--- src/rtl/rlbp_readout_seq.sv ---
// Readout sequencer for the RLBP analog front-end: scans N_PIX photodiode pairs and builds an LBP code.
// Optional RLBP_CMP_SYNC_EN: 2-flop cmp synchronizer, with the CMP phase lengthened by 2 cycles.
module rlbp_readout_seq #(
  parameter int N_PIX = 12,
  parameter int CNT_W = 8
) (
  input  logic             wb_clk_i,
  input  logic             wb_rst_i,
  input  logic             start,
  input  logic             abort,
  input  logic [CNT_W-1:0] t_rst,
  input  logic [CNT_W-1:0] t_int,
  input  logic [CNT_W-1:0] t_sh,
  input  logic [CNT_W-1:0] t_cmp,
  input  logic             vref_sel_i,
  input  logic             cmp,
  output logic [N_PIX-1:0] pd_a,
  output logic [N_PIX-1:0] pd_b,
  output logic             vd1,
  output logic             vd2,
  output logic             sw1,
  output logic             sw2,
  output logic             sh,
  output logic             sh_cmp,
  output logic             sh_rst,
  output logic [4:0]       tg_sel,
  output logic             vref_sel,
  output logic             busy,
  output logic             done,
  output logic [N_PIX-1:0] code,
  output logic             code_valid
);
  localparam int IW = (N_PIX > 1) ? $clog2(N_PIX) : 1;
  localparam logic [CNT_W:0] ONE_C = (CNT_W+1)'(1);
  localparam logic [IW-1:0] ONE_I = IW'(1);
  localparam logic [IW-1:0] LAST_IDX = IW'(N_PIX - 1);
  localparam logic [4:0] TG_OTA_OUT  = 5'b00001;
  localparam logic [4:0] TG_CMP_OUT  = 5'b00100;
  localparam logic [4:0] TG_OTA_SH   = 5'b01000;
  localparam logic [4:0] TG_VREF_CMP = 5'b10000;

  typedef enum logic [2:0] {S_IDLE, S_RST, S_INTEG, S_SH, S_CMP, S_LATCH, S_DONE} state_t;

  logic cmp_s;
`ifdef RLBP_CMP_SYNC_EN
  localparam logic [CNT_W:0] CMP_EXTRA = (CNT_W+1)'(2);
  logic cmp_meta_q, cmp_sync_q;
  always_ff @(posedge wb_clk_i) begin
    if (wb_rst_i) begin
      cmp_meta_q <= 1'b0;
      cmp_sync_q <= 1'b0;
    end else begin
      cmp_meta_q <= cmp;
      cmp_sync_q <= cmp_meta_q;
    end
  end
  assign cmp_s = cmp_sync_q;
`else
  localparam logic [CNT_W:0] CMP_EXTRA = '0;
  assign cmp_s = cmp;
`endif

  // Counter load value for a phase of max(t,1)+extra cycles.
  function automatic logic [CNT_W:0] load_len(input logic [CNT_W-1:0] t, input logic [CNT_W:0] extra);
    logic [CNT_W:0] len;
    len = (t == '0) ? ONE_C : {1'b0, t};
    return len + extra - ONE_C;
  endfunction

  state_t           state_q, state_d;
  logic [CNT_W:0]   cnt_q, cnt_d;
  logic [IW-1:0]    idx_q, idx_d;
  logic [CNT_W-1:0] t_rst_q, t_rst_d, t_int_q, t_int_d, t_sh_q, t_sh_d, t_cmp_q, t_cmp_d;
  logic [N_PIX-1:0] code_q, code_d, pd_q, pd_d;
  logic             code_valid_q, code_valid_d, busy_q, busy_d, done_q, done_d;
  logic             vd1_q, vd1_d, vd2_q, vd2_d, sw1_q, sw1_d, sw2_q, sw2_d;
  logic             sh_q, sh_d, sh_cmp_q, sh_cmp_d, sh_rst_q, sh_rst_d, vref_sel_q, vref_sel_d;
  logic [4:0]       tg_sel_q, tg_sel_d;

  always_comb begin
    state_d      = state_q;
    cnt_d        = cnt_q;
    idx_d        = idx_q;
    code_d       = code_q;
    code_valid_d = code_valid_q;
    t_rst_d      = t_rst_q;
    t_int_d      = t_int_q;
    t_sh_d       = t_sh_q;
    t_cmp_d      = t_cmp_q;
    case (state_q)
      S_IDLE: if (start) begin
        state_d      = S_RST;
        cnt_d        = load_len(t_rst, '0);
        idx_d        = '0;
        code_valid_d = 1'b0;
        t_rst_d      = t_rst;
        t_int_d      = t_int;
        t_sh_d       = t_sh;
        t_cmp_d      = t_cmp;
      end
      S_RST:   if (cnt_q == '0) begin state_d = S_INTEG; cnt_d = load_len(t_int_q, '0); end
               else cnt_d = cnt_q - ONE_C;
      S_INTEG: if (cnt_q == '0) begin state_d = S_SH; cnt_d = load_len(t_sh_q, '0); end
               else cnt_d = cnt_q - ONE_C;
      S_SH:    if (cnt_q == '0) begin state_d = S_CMP; cnt_d = load_len(t_cmp_q, CMP_EXTRA); end
               else cnt_d = cnt_q - ONE_C;
      S_CMP:   if (cnt_q == '0) state_d = S_LATCH;
               else cnt_d = cnt_q - ONE_C;
      S_LATCH: begin
        code_d[idx_q] = cmp_s;
        if (idx_q == LAST_IDX) begin
          state_d      = S_DONE;
          idx_d        = '0;
          code_valid_d = 1'b1;
        end else begin
          state_d = S_RST;
          idx_d   = idx_q + ONE_I;
          cnt_d   = load_len(t_rst_q, '0);
        end
      end
      S_DONE:  state_d = S_IDLE;
      default: state_d = S_IDLE;
    endcase
    // Abort overrides everything, including a simultaneous start.
    if (abort) begin
      state_d      = S_IDLE;
      cnt_d        = '0;
      idx_d        = '0;
      code_valid_d = 1'b0;
    end

    pd_d       = '0;
    vd1_d      = 1'b0;
    vd2_d      = 1'b0;
    sw1_d      = 1'b0;
    sw2_d      = 1'b0;
    sh_d       = 1'b0;
    sh_cmp_d   = 1'b0;
    sh_rst_d   = 1'b0;
    tg_sel_d   = TG_OTA_OUT;
    busy_d     = 1'b0;
    done_d     = 1'b0;
    vref_sel_d = vref_sel_i;
    case (state_d)
      S_RST:   begin sw1_d = 1'b1; sh_rst_d = 1'b1; end
      S_INTEG: begin sw2_d = 1'b1; vd2_d = 1'b1; end
      S_SH:    begin sh_d = 1'b1; tg_sel_d = TG_OTA_SH; end
      S_CMP:   begin sh_cmp_d = 1'b1; tg_sel_d = TG_CMP_OUT; end
      S_LATCH: tg_sel_d = TG_VREF_CMP;
      S_DONE:  done_d = 1'b1;
      default: ;
    endcase
    if (state_d inside {S_RST, S_INTEG, S_SH, S_CMP, S_LATCH}) begin
      busy_d = 1'b1;
      vd1_d  = 1'b1;
      pd_d   = {{(N_PIX-1){1'b0}}, 1'b1} << idx_d;
    end
  end

  always_ff @(posedge wb_clk_i) begin
    if (wb_rst_i) begin
      state_q      <= S_IDLE;
      cnt_q        <= '0;
      idx_q        <= '0;
      t_rst_q      <= '0;
      t_int_q      <= '0;
      t_sh_q       <= '0;
      t_cmp_q      <= '0;
      code_q       <= '0;
      code_valid_q <= 1'b0;
      pd_q         <= '0;
      vd1_q        <= 1'b0;
      vd2_q        <= 1'b0;
      sw1_q        <= 1'b0;
      sw2_q        <= 1'b0;
      sh_q         <= 1'b0;
      sh_cmp_q     <= 1'b0;
      sh_rst_q     <= 1'b0;
      tg_sel_q     <= TG_OTA_OUT;
      busy_q       <= 1'b0;
      done_q       <= 1'b0;
      vref_sel_q   <= 1'b0;
    end else begin
      state_q      <= state_d;
      cnt_q        <= cnt_d;
      idx_q        <= idx_d;
      t_rst_q      <= t_rst_d;
      t_int_q      <= t_int_d;
      t_sh_q       <= t_sh_d;
      t_cmp_q      <= t_cmp_d;
      code_q       <= code_d;
      code_valid_q <= code_valid_d;
      pd_q         <= pd_d;
      vd1_q        <= vd1_d;
      vd2_q        <= vd2_d;
      sw1_q        <= sw1_d;
      sw2_q        <= sw2_d;
      sh_q         <= sh_d;
      sh_cmp_q     <= sh_cmp_d;
      sh_rst_q     <= sh_rst_d;
      tg_sel_q     <= tg_sel_d;
      busy_q       <= busy_d;
      done_q       <= done_d;
      vref_sel_q   <= vref_sel_d;
    end
  end

  assign pd_a       = pd_q;
  assign pd_b       = pd_q;
  assign vd1        = vd1_q;
  assign vd2        = vd2_q;
  assign sw1        = sw1_q;
  assign sw2        = sw2_q;
  assign sh         = sh_q;
  assign sh_cmp     = sh_cmp_q;
  assign sh_rst     = sh_rst_q;
  assign tg_sel     = tg_sel_q;
  assign vref_sel   = vref_sel_q;
  assign busy       = busy_q;
  assign done       = done_q;
  assign code       = code_q;
  assign code_valid = code_valid_q;
endmodule
--- config.mk ---
export PLATFORM = ihp-sg13g2
export DESIGN_NAME = rlbp_readout_seq
export DESIGN_NICKNAME = d
export VERILOG_FILES = /design/src/rtl/rlbp_readout_seq.sv
export SDC_FILE = /design/constraint.sdc
export NUM_CORES = 1
export LEC_CHECK = 0
export ABC_AREA = 1
export BUFFER_PORTS_ARGS = -buffer_cell sg13g2_buf_2
export CAP_MARGIN = 40
export CORE_MARGIN = 18
export CORE_UTILIZATION = 50
export CTS_CLUSTER_SIZE = 5
export DETAILED_ROUTE_END_ITERATION = 8
export MAX_ROUTING_LAYER = Metal4
export PLACE_DENSITY = 0.81
export SLEW_MARGIN = 15
export SYNTH_ARGS = -nofsm -noshare
export SYNTH_HDL_FRONTEND = slang
export SYNTH_SLANG_ARGS = --single-unit
--- constraint.sdc ---
create_clock -name wb_clk_i -period 1.8 [get_ports wb_clk_i]
set_input_delay 0.18 -clock wb_clk_i [delete_from_list [all_inputs] [get_ports wb_clk_i]]
set_output_delay 0.18 -clock wb_clk_i [all_outputs]
set_load 0.005 [all_outputs]
==> results of run 1 <==
layout make-up:
type	count	area (um2)	share of cell area [%]
sequential	84	4120	40.0
inverter	91	499	4.85
clock buffer	17	392	3.81
timing repair buffer	135	1160	11.3
multi-input combinational	386	3430	33.3
tie	85	617	6.00
clock inverter	12	65.3	0.635
sequential cells by signal, summed over array words and instances (netlist names), 3 cells and up:
name     count
state_q      3
cnt_q        9
t_rst_q      8
pd_a        12
tg_sel       4
code        12
t_cmp_q      8
t_int_q      8
t_sh_q       8
idx_q        4
what timing repair did:
item / CTS / global route
hold endpoints to repair: 1 / 0
cloned: 0 / 0
setup buffers: 0 / 11
hold buffers: 2 / 0
pin swaps: 0 / 4
gates resized for setup: 2 / 8
endpoints found under the setup margin: 3 / 18
cells by family (layout without fill, tap and decap cells):
group / after synthesis / count (layout) / synth area share [%]
other: 2 / 85 / 0.175
AO/OA/AOI/OAI: 159 / 159 / 17.8
buffers and inverters: 125 / 255 / 9.11
AND/OR/NAND/NOR: 216 / 216 / 21.3
flip-flops: 84 / 84 / 49.7
XOR/XNOR: 11 / 11 / 1.93
synth_stat cells, types with 4 or more instances:
library cell,count
nand2_1,69
inv_1,90
nand2b_1,4
a22oi_1,5
nor2_1,65
nand3_1,16
a21oi_1,73
nor2_2,5
dfrbpq_1,84
xnor2_1,10
and2_1,4
o21ai_1,76
nand2_2,5
nor3_1,24
nand4_1,9
nor2b_1,11
buf_1,31
per-layer routing:
metal   track usage (%)  vias up  wire [um]
Metal1                -     2328          -
Metal4           0.0340        0        978
Metal5                -        -          0
Metal3             12.8      190       7150
Metal2             22.1     1904       8770
power by group through the flow:
stage / Sequential (mW) / Clock [mW] / Combinational (mW)
3_3_place_gp: 2.66 / 0 / 0.399
3_5_place_dp: 2.67 / 0 / 0.414
4_1_cts: 2.64 / 1.21 / 0.420
6_report: 2.64 / 1.18 / 0.438
5_1_grt: 2.65 / 1.28 / 0.492
2_1_floorplan: 2.66 / 0 / 0.285
tightest hold or removal path: stages:
cell and delay, ns:
buf_2 0.06, o21ai_1 0.08, a21oi_1 0.03
worst paths after layout:
| kind | endpoint | slack (ns) |
|---|---|---|
| setup / recovery | pd_a[4]$_SDFF_PP0_ | 0.12 |
| hold / removal | t_sh_q[4]$_SDFFE_PP0P_ | 0.04 |
| setup reg to reg | pd_a[4]$_SDFF_PP0_ | 0.12 |
| hold reg to reg | code[1]$_SDFFE_PP0P_ | 0.29 |
metrics by stage:
step	power (mW)	TNS, ns	util (%)	hold WS [ns]	cells
after floorplan	2.94	0	-	0.270	680
after global placement	3.06	0	60.5	0.278	768
after detailed placement	3.08	-0.00727	60.5	0.284	768
after CTS	4.27	0	63.7	0.0323	799
after global routing	4.42	-0.0440	64.3	0.0202	810
final	4.27	0	64.3	0.0409	810
==> impl_metrics.yaml, run 1 <==
run_status:
  status: "finished with violations"
  violations: "max-fanout violations"
floorplanning:
  core-area_um2: 16000
  initial_core_util_pct: 51.8
  die_area_um2: 27100
  ioPinCount: 90
  die_height_um: 165
  dieWidth_um: 165
  row_count: 33
  nWellTaps: 0
synth:
  synth.area.top_cells: "dfrbpq_1 50%, o21ai_1 8.3%, a21oi_1 8.0%, nand2_1 6.0%, inv_1 5.9%"
  ys_seq_elements: 84
  netlist_area_um2: 8280
  seq_area_frac_synth_pct: 49.7
  yosys.area.top_type: "dfrbpq_1"
  synth_cell_types: 29
  synth_cells: 597
  avgSynthCellArea_um2: 13.9
  synthDominantCellAreaShare_pct: 49.7
  yosysWarningCount: 1
  synthFlopType: "dfrbpq_1"
worst_setup_path:
  cp_data_required_time_ns: 2.01
  cp.depth: 13
  timing.rr.start: "cnt_q[0]$_SDFFE_PP0P_"
  endpoint_kind: "flop"
  cp_top_family: "simple AND/OR/NAND/NOR gates"
  start_kind: "flop"
  cp_max_fo: 6
  slowest_delay_ns: 0.20
  worstPathCellList: "nor2_2 > nand4_1 > nor3_2 > buf_2 > buf_1 > nand4_1 > nand2_2 > nand2_2 > nor2_2 > a21oi_1 > nand2_2 > nand3_1 > nor2b_1"
  cp_num_buf_inv: 2
  cp_slowest_cell: "dfrbpq_2"
  startpoint: "cnt_q[0]$_SDFFE_PP0P_"
  crit_arrival_ns: 1.89
  crit_type: "reg -> reg"
  cpMostUsedCell: "nand2_2"
  rr_worst_depth: 13
power:
  ir_drop_uv: 8150
  p_clk_share_pct: 27.8
  p_sw_mw: 0.809
  p_int_mw: 3.46
  leakage_nw: 407
  p_comb_share_pct: 10.3
  seq_power_share_pct: 62.0
  switching_share_pct: 19.0
  power.density_nw_per_um2: 415
placement:
  post_dp_cell_area_um2: 9670
  gp_congestion: 0.622
  pre_cts_slack_ns: -0.00727
  port_buffers: 88
  dpl.hpwl_mm: 13.7
timing:
  fmax_mhz: 595
  min_period_ns: 1.68
  relSlewSlack_pct: 90.0
  drv_fanout: 1
  worstMarginPinSlew_ns: 0.252
  drv_slew: 0
  finalCritPeriodShare_pct: 93.4
  fin_worst_skew_ns: 0.00702
  hold_viol: 0
  setup_ws_ns: 0.119
  rsz0062_at_grt: "yes"
  setup_violations: 0
cells_and_area:
  final_nets: 838
  final_common_cell: "inv_1"
  syn_to_final_growth_pct: 24.1
  diodes: 0
  design_area_um2: 10300
  final_cell_mix: "101 x inv_1, 92 x buf_2, 84 x tiehi"
  num-fill-cells: 831
  drive_above_1_share_pct: 15.9
job:
  maxCapViolCount: 0
hold_path:
  min_path_cells: 3
  holdCritStartpoint: "t_sh[4]"
  min-delay-path-class: "in -> reg"
detailed_routing:
  routed_wirelength_mm: 16.9
  drc_errors: 0
  wire_per_inst_um: 20.9
  via_per_inst: 5.46
  drtPass1Iterations: 4
  drtAntennaViolNets: 0
  drtIter0Drc: 276
  dr_total_vias: 4422
clock_network:
  cts-htree-levels: 4
  clock-sinks: 84
  cts_inserted_buffers: 17
  path_clk_slew_ns: 0.04
  cts_max_path_buffers: 2
  cts_root_buf: "buf_4"
  clk_latency_ns: 0.34
  tritoncts: "built"
global_routing:
  grt_max_degree: 17
  grt_pass1_vias: 4267
  antenna_found_initial: 0
  grt_util_all_layers_pct: 11.7
  overflow: 0
  grt_first_pass_wirelength_mm: 26.3
No activity file was read; power rests on OpenSTA's default activity.
==> inputs of run 2 (changes only) <==
--- a/config.mk
+++ b/config.mk
@@ -8,6 +8,7 @@
 export ABC_AREA = 1
 export BUFFER_PORTS_ARGS = -buffer_cell sg13g2_buf_2
 export CAP_MARGIN = 40
+export CORE_ASPECT_RATIO = 0.6
 export CORE_MARGIN = 18
 export CORE_UTILIZATION = 50
 export CTS_CLUSTER_SIZE = 5
==> impl_metrics.yaml, run 2 (synthesis results as in run 1) <==
floorplanning:
  die_height_um: 136
  nWellTaps: 0
  row_count: 26
  core-area_um2: 16300
  initial_core_util_pct: 50.9
  dieWidth_um: 202
  ioPinCount: 90
  die_area_um2: 27400
power:
  power.density_nw_per_um2: 479
  leakage_nw: 420
  ir_drop_uv: 8820
clock_network:
  hold_buffers: 0
  cts_root_buf: "buf_8"
  clock-sinks: 84
  cts_inserted_buffers: 17
  tritoncts: "built"
  clk_latency_ns: 0.30
  path_clk_slew_ns: 0.03
  cts_max_path_buffers: 2
  cts-htree-levels: 4
timing:
  min_period_ns: 1.69
  worstMarginPinSlew_ns: 0.275
  tns_ns: 0
  fmax_mhz: 592
  drv_slew: 0
  drv_fanout: 1
  setup_ws_ns: 0.112
  relSlewSlack_pct: 89.0
  finalCritPeriodShare_pct: 93.8
  rsz0062_at_grt: "yes"
  hold_viol: 0
  setup_violations: 0
  fin_worst_skew_ns: 0.00606
cells_and_area:
  final_common_cell: "inv_1"
  num-fill-cells: 833
  drive_above_1_share_pct: 15.9
  fin_util_pct: 64.8
  syn_to_final_growth_pct: 27.3
  final_nets: 827
  final_cell_mix: "101 x inv_1, 90 x buf_2, 84 x dfrbpq_1, 84 x tiehi, 76 x o21ai_1"
  diodes: 0
placement:
  gp_congestion: 0.637
  pre_cts_slack_ns: 0.000941
  port_buffers: 88
  dpl.hpwl_mm: 13.9
global_routing:
  grt_max_degree: 17
  metal2_usage_pct: 21.2
  antenna_found_initial: 0
  overflow: 0
  grt_pass1_vias: 4500
  top_usage_layer: "Metal2"
  grt.metal4_usage_pct: 0.103
  grt_util_all_layers_pct: 12.3
  metal3_usage_pct: 14.6
  grt_first_pass_wirelength_mm: 27.2
detailed_routing:
  wire_per_inst_um: 21.4
  dr_wl_metal3_mm: 8.11
  wl_metal2_mm: 8.52
  metal4RoutedLength_um: 505
  drtAntennaViolNets: 0
  drtPass1Iterations: 5
  drtIter0Drc: 402
  routed_wirelength_mm: 17.1
  drc_errors: 0
  via_per_inst: 5.39
  dr_total_vias: 4307
worst_setup_path:
  cp_top_family: "simple AND/OR/NAND/NOR gates"
  start_kind: "flop"
  crit_arrival_ns: 1.86
  worstPathCellList: "inv_1 > nor3_2 > buf_2 > nand2_1 > o21ai_1 > nand3_1 > buf_2 > nor3_2 > nand2_1 > xor2_1 > nand2_1 > a21oi_1"
  cpMostUsedCell: "nand2_1"
  cp_slowest_cell: "dfrbpq_1"
  cp_data_required_time_ns: 1.97
  cp_num_buf_inv: 3
  slowest_delay_ns: 0.23
  endpoint_kind: "flop"
  cp_max_fo: 7
  crit_type: "reg -> reg"
job:
  maxCapViolCount: 0
hold_path:
  min-delay-path-class: "in -> reg"
run_status:
  status: "finished with violations"
  violations: "max-fanout violations"
[run 2: area by class of cell]
class                           count  area, um2  area share [%]
Clock buffer                       17        749            7.11
Clock inverter                     12       65.3           0.619
Inverter                           91        499            4.73
Multi-Input combinational cell    386       3430            32.5
Sequential cell                    84       4120            39.0
Tie cell                           85        617            5.85
Timing Repair Buffer              124       1070            10.2
[run 2: routing by layer]
layer	share of wire [%]	vias to the layer above
Metal1	-	2306
Metal2	50	1874
Metal3	47	127
Metal4	2.9	0
Metal5	0	-
[run 2: final timing paths]
check / slack, ns / startpoint / depth (start not counted) / end
worst max-delay path: 0.11 / state_q[0]$_SDFF_PP0_ / 12 / cnt_q[6]$_SDFFE_PP0P_
worst min-delay path: 0.03 / vref_sel_i / 2 / vref_sel$_SDFF_PP0_
worst max register to register: 0.11 / state_q[0]$_SDFF_PP0_ / 12 / cnt_q[6]$_SDFFE_PP0P_
worst min register to register: 0.29 / code[4]$_SDFFE_PP0P_ / 2 / code[4]$_SDFFE_PP0P_
[run 2: power breakdown]
part | total (mW) | switching [mW] | internal (mW)
Combinational | 0.423 | 0.276 | 0.146
Sequential | 2.65 | 0.0304 | 2.62
Clock | 1.98 | 0.627 | 1.35
Total | 5.05 | 0.934 | 4.11
[run 2: timing repair]
action / in CTS / in global routing
endpoints found under the setup margin: 7 / 18
setup buffers: 0 / 4
resized for setup: 2 / 8
pin swaps: 0 / 3
cloned: 0 / 0
[run 2: per-stage QoR]
stage / std cells / hold slack, ns / instance area, um2 / total power [mW]
floorplan: 680 / 0.270 / 8890 / 2.94
global placement: 766 / 0.280 / 9660 / 3.06
detailed placement: 766 / 0.289 / 9660 / 3.07
CTS: 795 / 0.0218 / 10500 / 5.06
global route: 799 / 0.0222 / 10500 / 5.21
finish: 799 / 0.0295 / 10500 / 5.05
==> inputs of run 3 (changes only) <==
==> constraint.sdc (replaced) <==
create_clock -name wb_clk_i -period 2 [get_ports wb_clk_i]
set_input_delay 0.2 -clock wb_clk_i [delete_from_list [all_inputs] [get_ports wb_clk_i]]
set_output_delay 0.2 -clock wb_clk_i [all_outputs]
set_load 0.005 [all_outputs]
==> impl_metrics.yaml, run 3 (synthesis results as in run 1) <==
hold_path:
  min-delay-path-class: "in -> reg"
  min_path_cells: 2
  holdCritStartpoint: "vref_sel_i"
  holdPathEnd: "vref_sel$_SDFF_PP0_"
clock_network:
  hold_buffers: 0
  cts_root_buf: "buf_8"
  path_clk_slew_ns: 0.03
  tritoncts: "built"
  clock-sinks: 84
  cts_inserted_buffers: 17
  clk_latency_ns: 0.30
  cts-htree-levels: 4
  cts_max_path_buffers: 2
timing:
  setup_violations: 0
  drv_fanout: 1
  relSlewSlack_pct: 87.5
  rsz0062_at_grt: "no"
  min_period_ns: 1.80
  worstMarginPinSlew_ns: 0.312
  tns_ns: 0
  fin_worst_skew_ns: 0.00699
  drv_slew: 0
  fmax_mhz: 556
  setup_ws_ns: 0.201
  finalCritPeriodShare_pct: 89.9
  hold_viol: 0
cells_and_area:
  design_area_um2: 10500
  final_common_cell: "inv_1"
  fin_util_pct: 64.4
  drive_above_1_share_pct: 15.2
  final_cell_mix: "102 x inv_1, 90 x buf_2, 84 x dfrbpq_1, 84 x tiehi, 76 x o21ai_1"
  final_nets: 822
  diodes: 0
  num-fill-cells: 838
  layout.cells.non_filler: 794
  syn_to_final_growth_pct: 26.6
floorplanning:
  nWellTaps: 0
  initial_core_util_pct: 50.9
  die_area_um2: 27400
  ioPinCount: 90
  die_height_um: 136
  core-area_um2: 16300
  row_count: 26
  dieWidth_um: 202
placement:
  dpl.hpwl_mm: 13.8
  pre_cts_slack_ns: 0.144
  placed_cells: 763
  post_dp_cell_area_um2: 9640
  port_buffers: 88
  gp_congestion: 0.644
job:
  maxCapViolCount: 0
worst_setup_path:
  startpoint: "cnt_q[0]$_SDFFE_PP0P_"
  timing.rr.start: "cnt_q[0]$_SDFFE_PP0P_"
  rr_worst_depth: 12
  crit_type: "reg -> reg"
  endpoint_kind: "flop"
  start_kind: "flop"
  cp_data_required_time_ns: 2.18
  r2r_slack_ns: 0.20
  reg2reg_to: "cnt_q[6]$_SDFFE_PP0P_"
  cp_max_fo: 6
  crit_arrival_ns: 1.97
detailed_routing:
  routed_wirelength_mm: 17.0
  wire_per_inst_um: 21.4
  drtPass1Iterations: 4
  via_per_inst: 5.43
  dr_total_vias: 4313
  drtIter0Drc: 330
  drc_errors: 0
  drtAntennaViolNets: 0
run_status:
  violations: "max-fanout violations"
  status: "finished with violations"
global_routing:
  grt_pass1_vias: 4490
  overflow: 0
  grt_first_pass_wirelength_mm: 27.0
  grt_util_all_layers_pct: 12.1
  antenna_found_initial: 0
  grt_max_degree: 17
power:
  ir_drop_uv: 6860
  leakage_nw: 423
  power.density_nw_per_um2: 433
## run 3: critical path, cell delays in order, from the launching register on
cell	delay, ns
dfrbpq_1	0.20
nor2_2	0.12
nand4_1	0.12
buf_2	0.11
nor3_2	0.10
nand3_1	0.19
buf_1	0.17
inv_1	0.07
a21oi_1	0.20
o21ai_1	0.10
nand3_1	0.10
nor2_1	0.11
a21oi_1	0.08
## run 3: layout make-up
cell class | count | area (um2) | share of cell area (%)
Sequential cell | 84 | 4120 | 39.3
Inverter | 91 | 497 | 4.74
Clock buffer | 17 | 749 | 7.15
Clock inverter | 12 | 65.3 | 0.623
Timing Repair Buffer | 119 | 1030 | 9.80
Multi-Input combinational cell | 386 | 3410 | 32.6
Tie cell | 85 | 617 | 5.88
## run 3: how the worst max path moves through the flow
stage	slack, ns	end
CTS	0.11	pd_a[7]$_SDFF_PP0_
finish	0.20	cnt_q[6]$_SDFFE_PP0P_
floorplan	0.48	pd_a[4]$_SDFF_PP0_
detailed placement	0.14	cnt_q[5]$_SDFFE_PP0P_
global route	0.02	pd_a[7]$_SDFF_PP0_
global placement	0.24	pd_a[4]$_SDFF_PP0_
## run 3: what timing repair did
action,4_1_cts,5_1_grt
resized for setup,0,2
setup buffers,0,2
setup endpoints to repair,0,18
## run 3: power by group
| group | internal (mW) | switching [mW] |
|---|---|---|
| registers | 2.35 | 0.0268 |
| clock network | 1.21 | 0.554 |
| logic | 0.130 | 0.255 |
| total | 3.70 | 0.836 |
## run 3: metal layers
layer   wire length [um]  global-route usage (%)
Metal4               454                       0
Metal2              8330                    20.4
Metal3              8190                    14.8
Metal5                 0                       -
## run 3: through the flow
stage | power [mW] | hold slack, ns
floorplan | 2.65 | 0.270
global placement | 2.75 | 0.278
detailed placement | 2.77 | 0.281
finish | 4.54 | 0.0488
CTS | 4.54 | 0.0468
global route | 4.69 | 0.0236
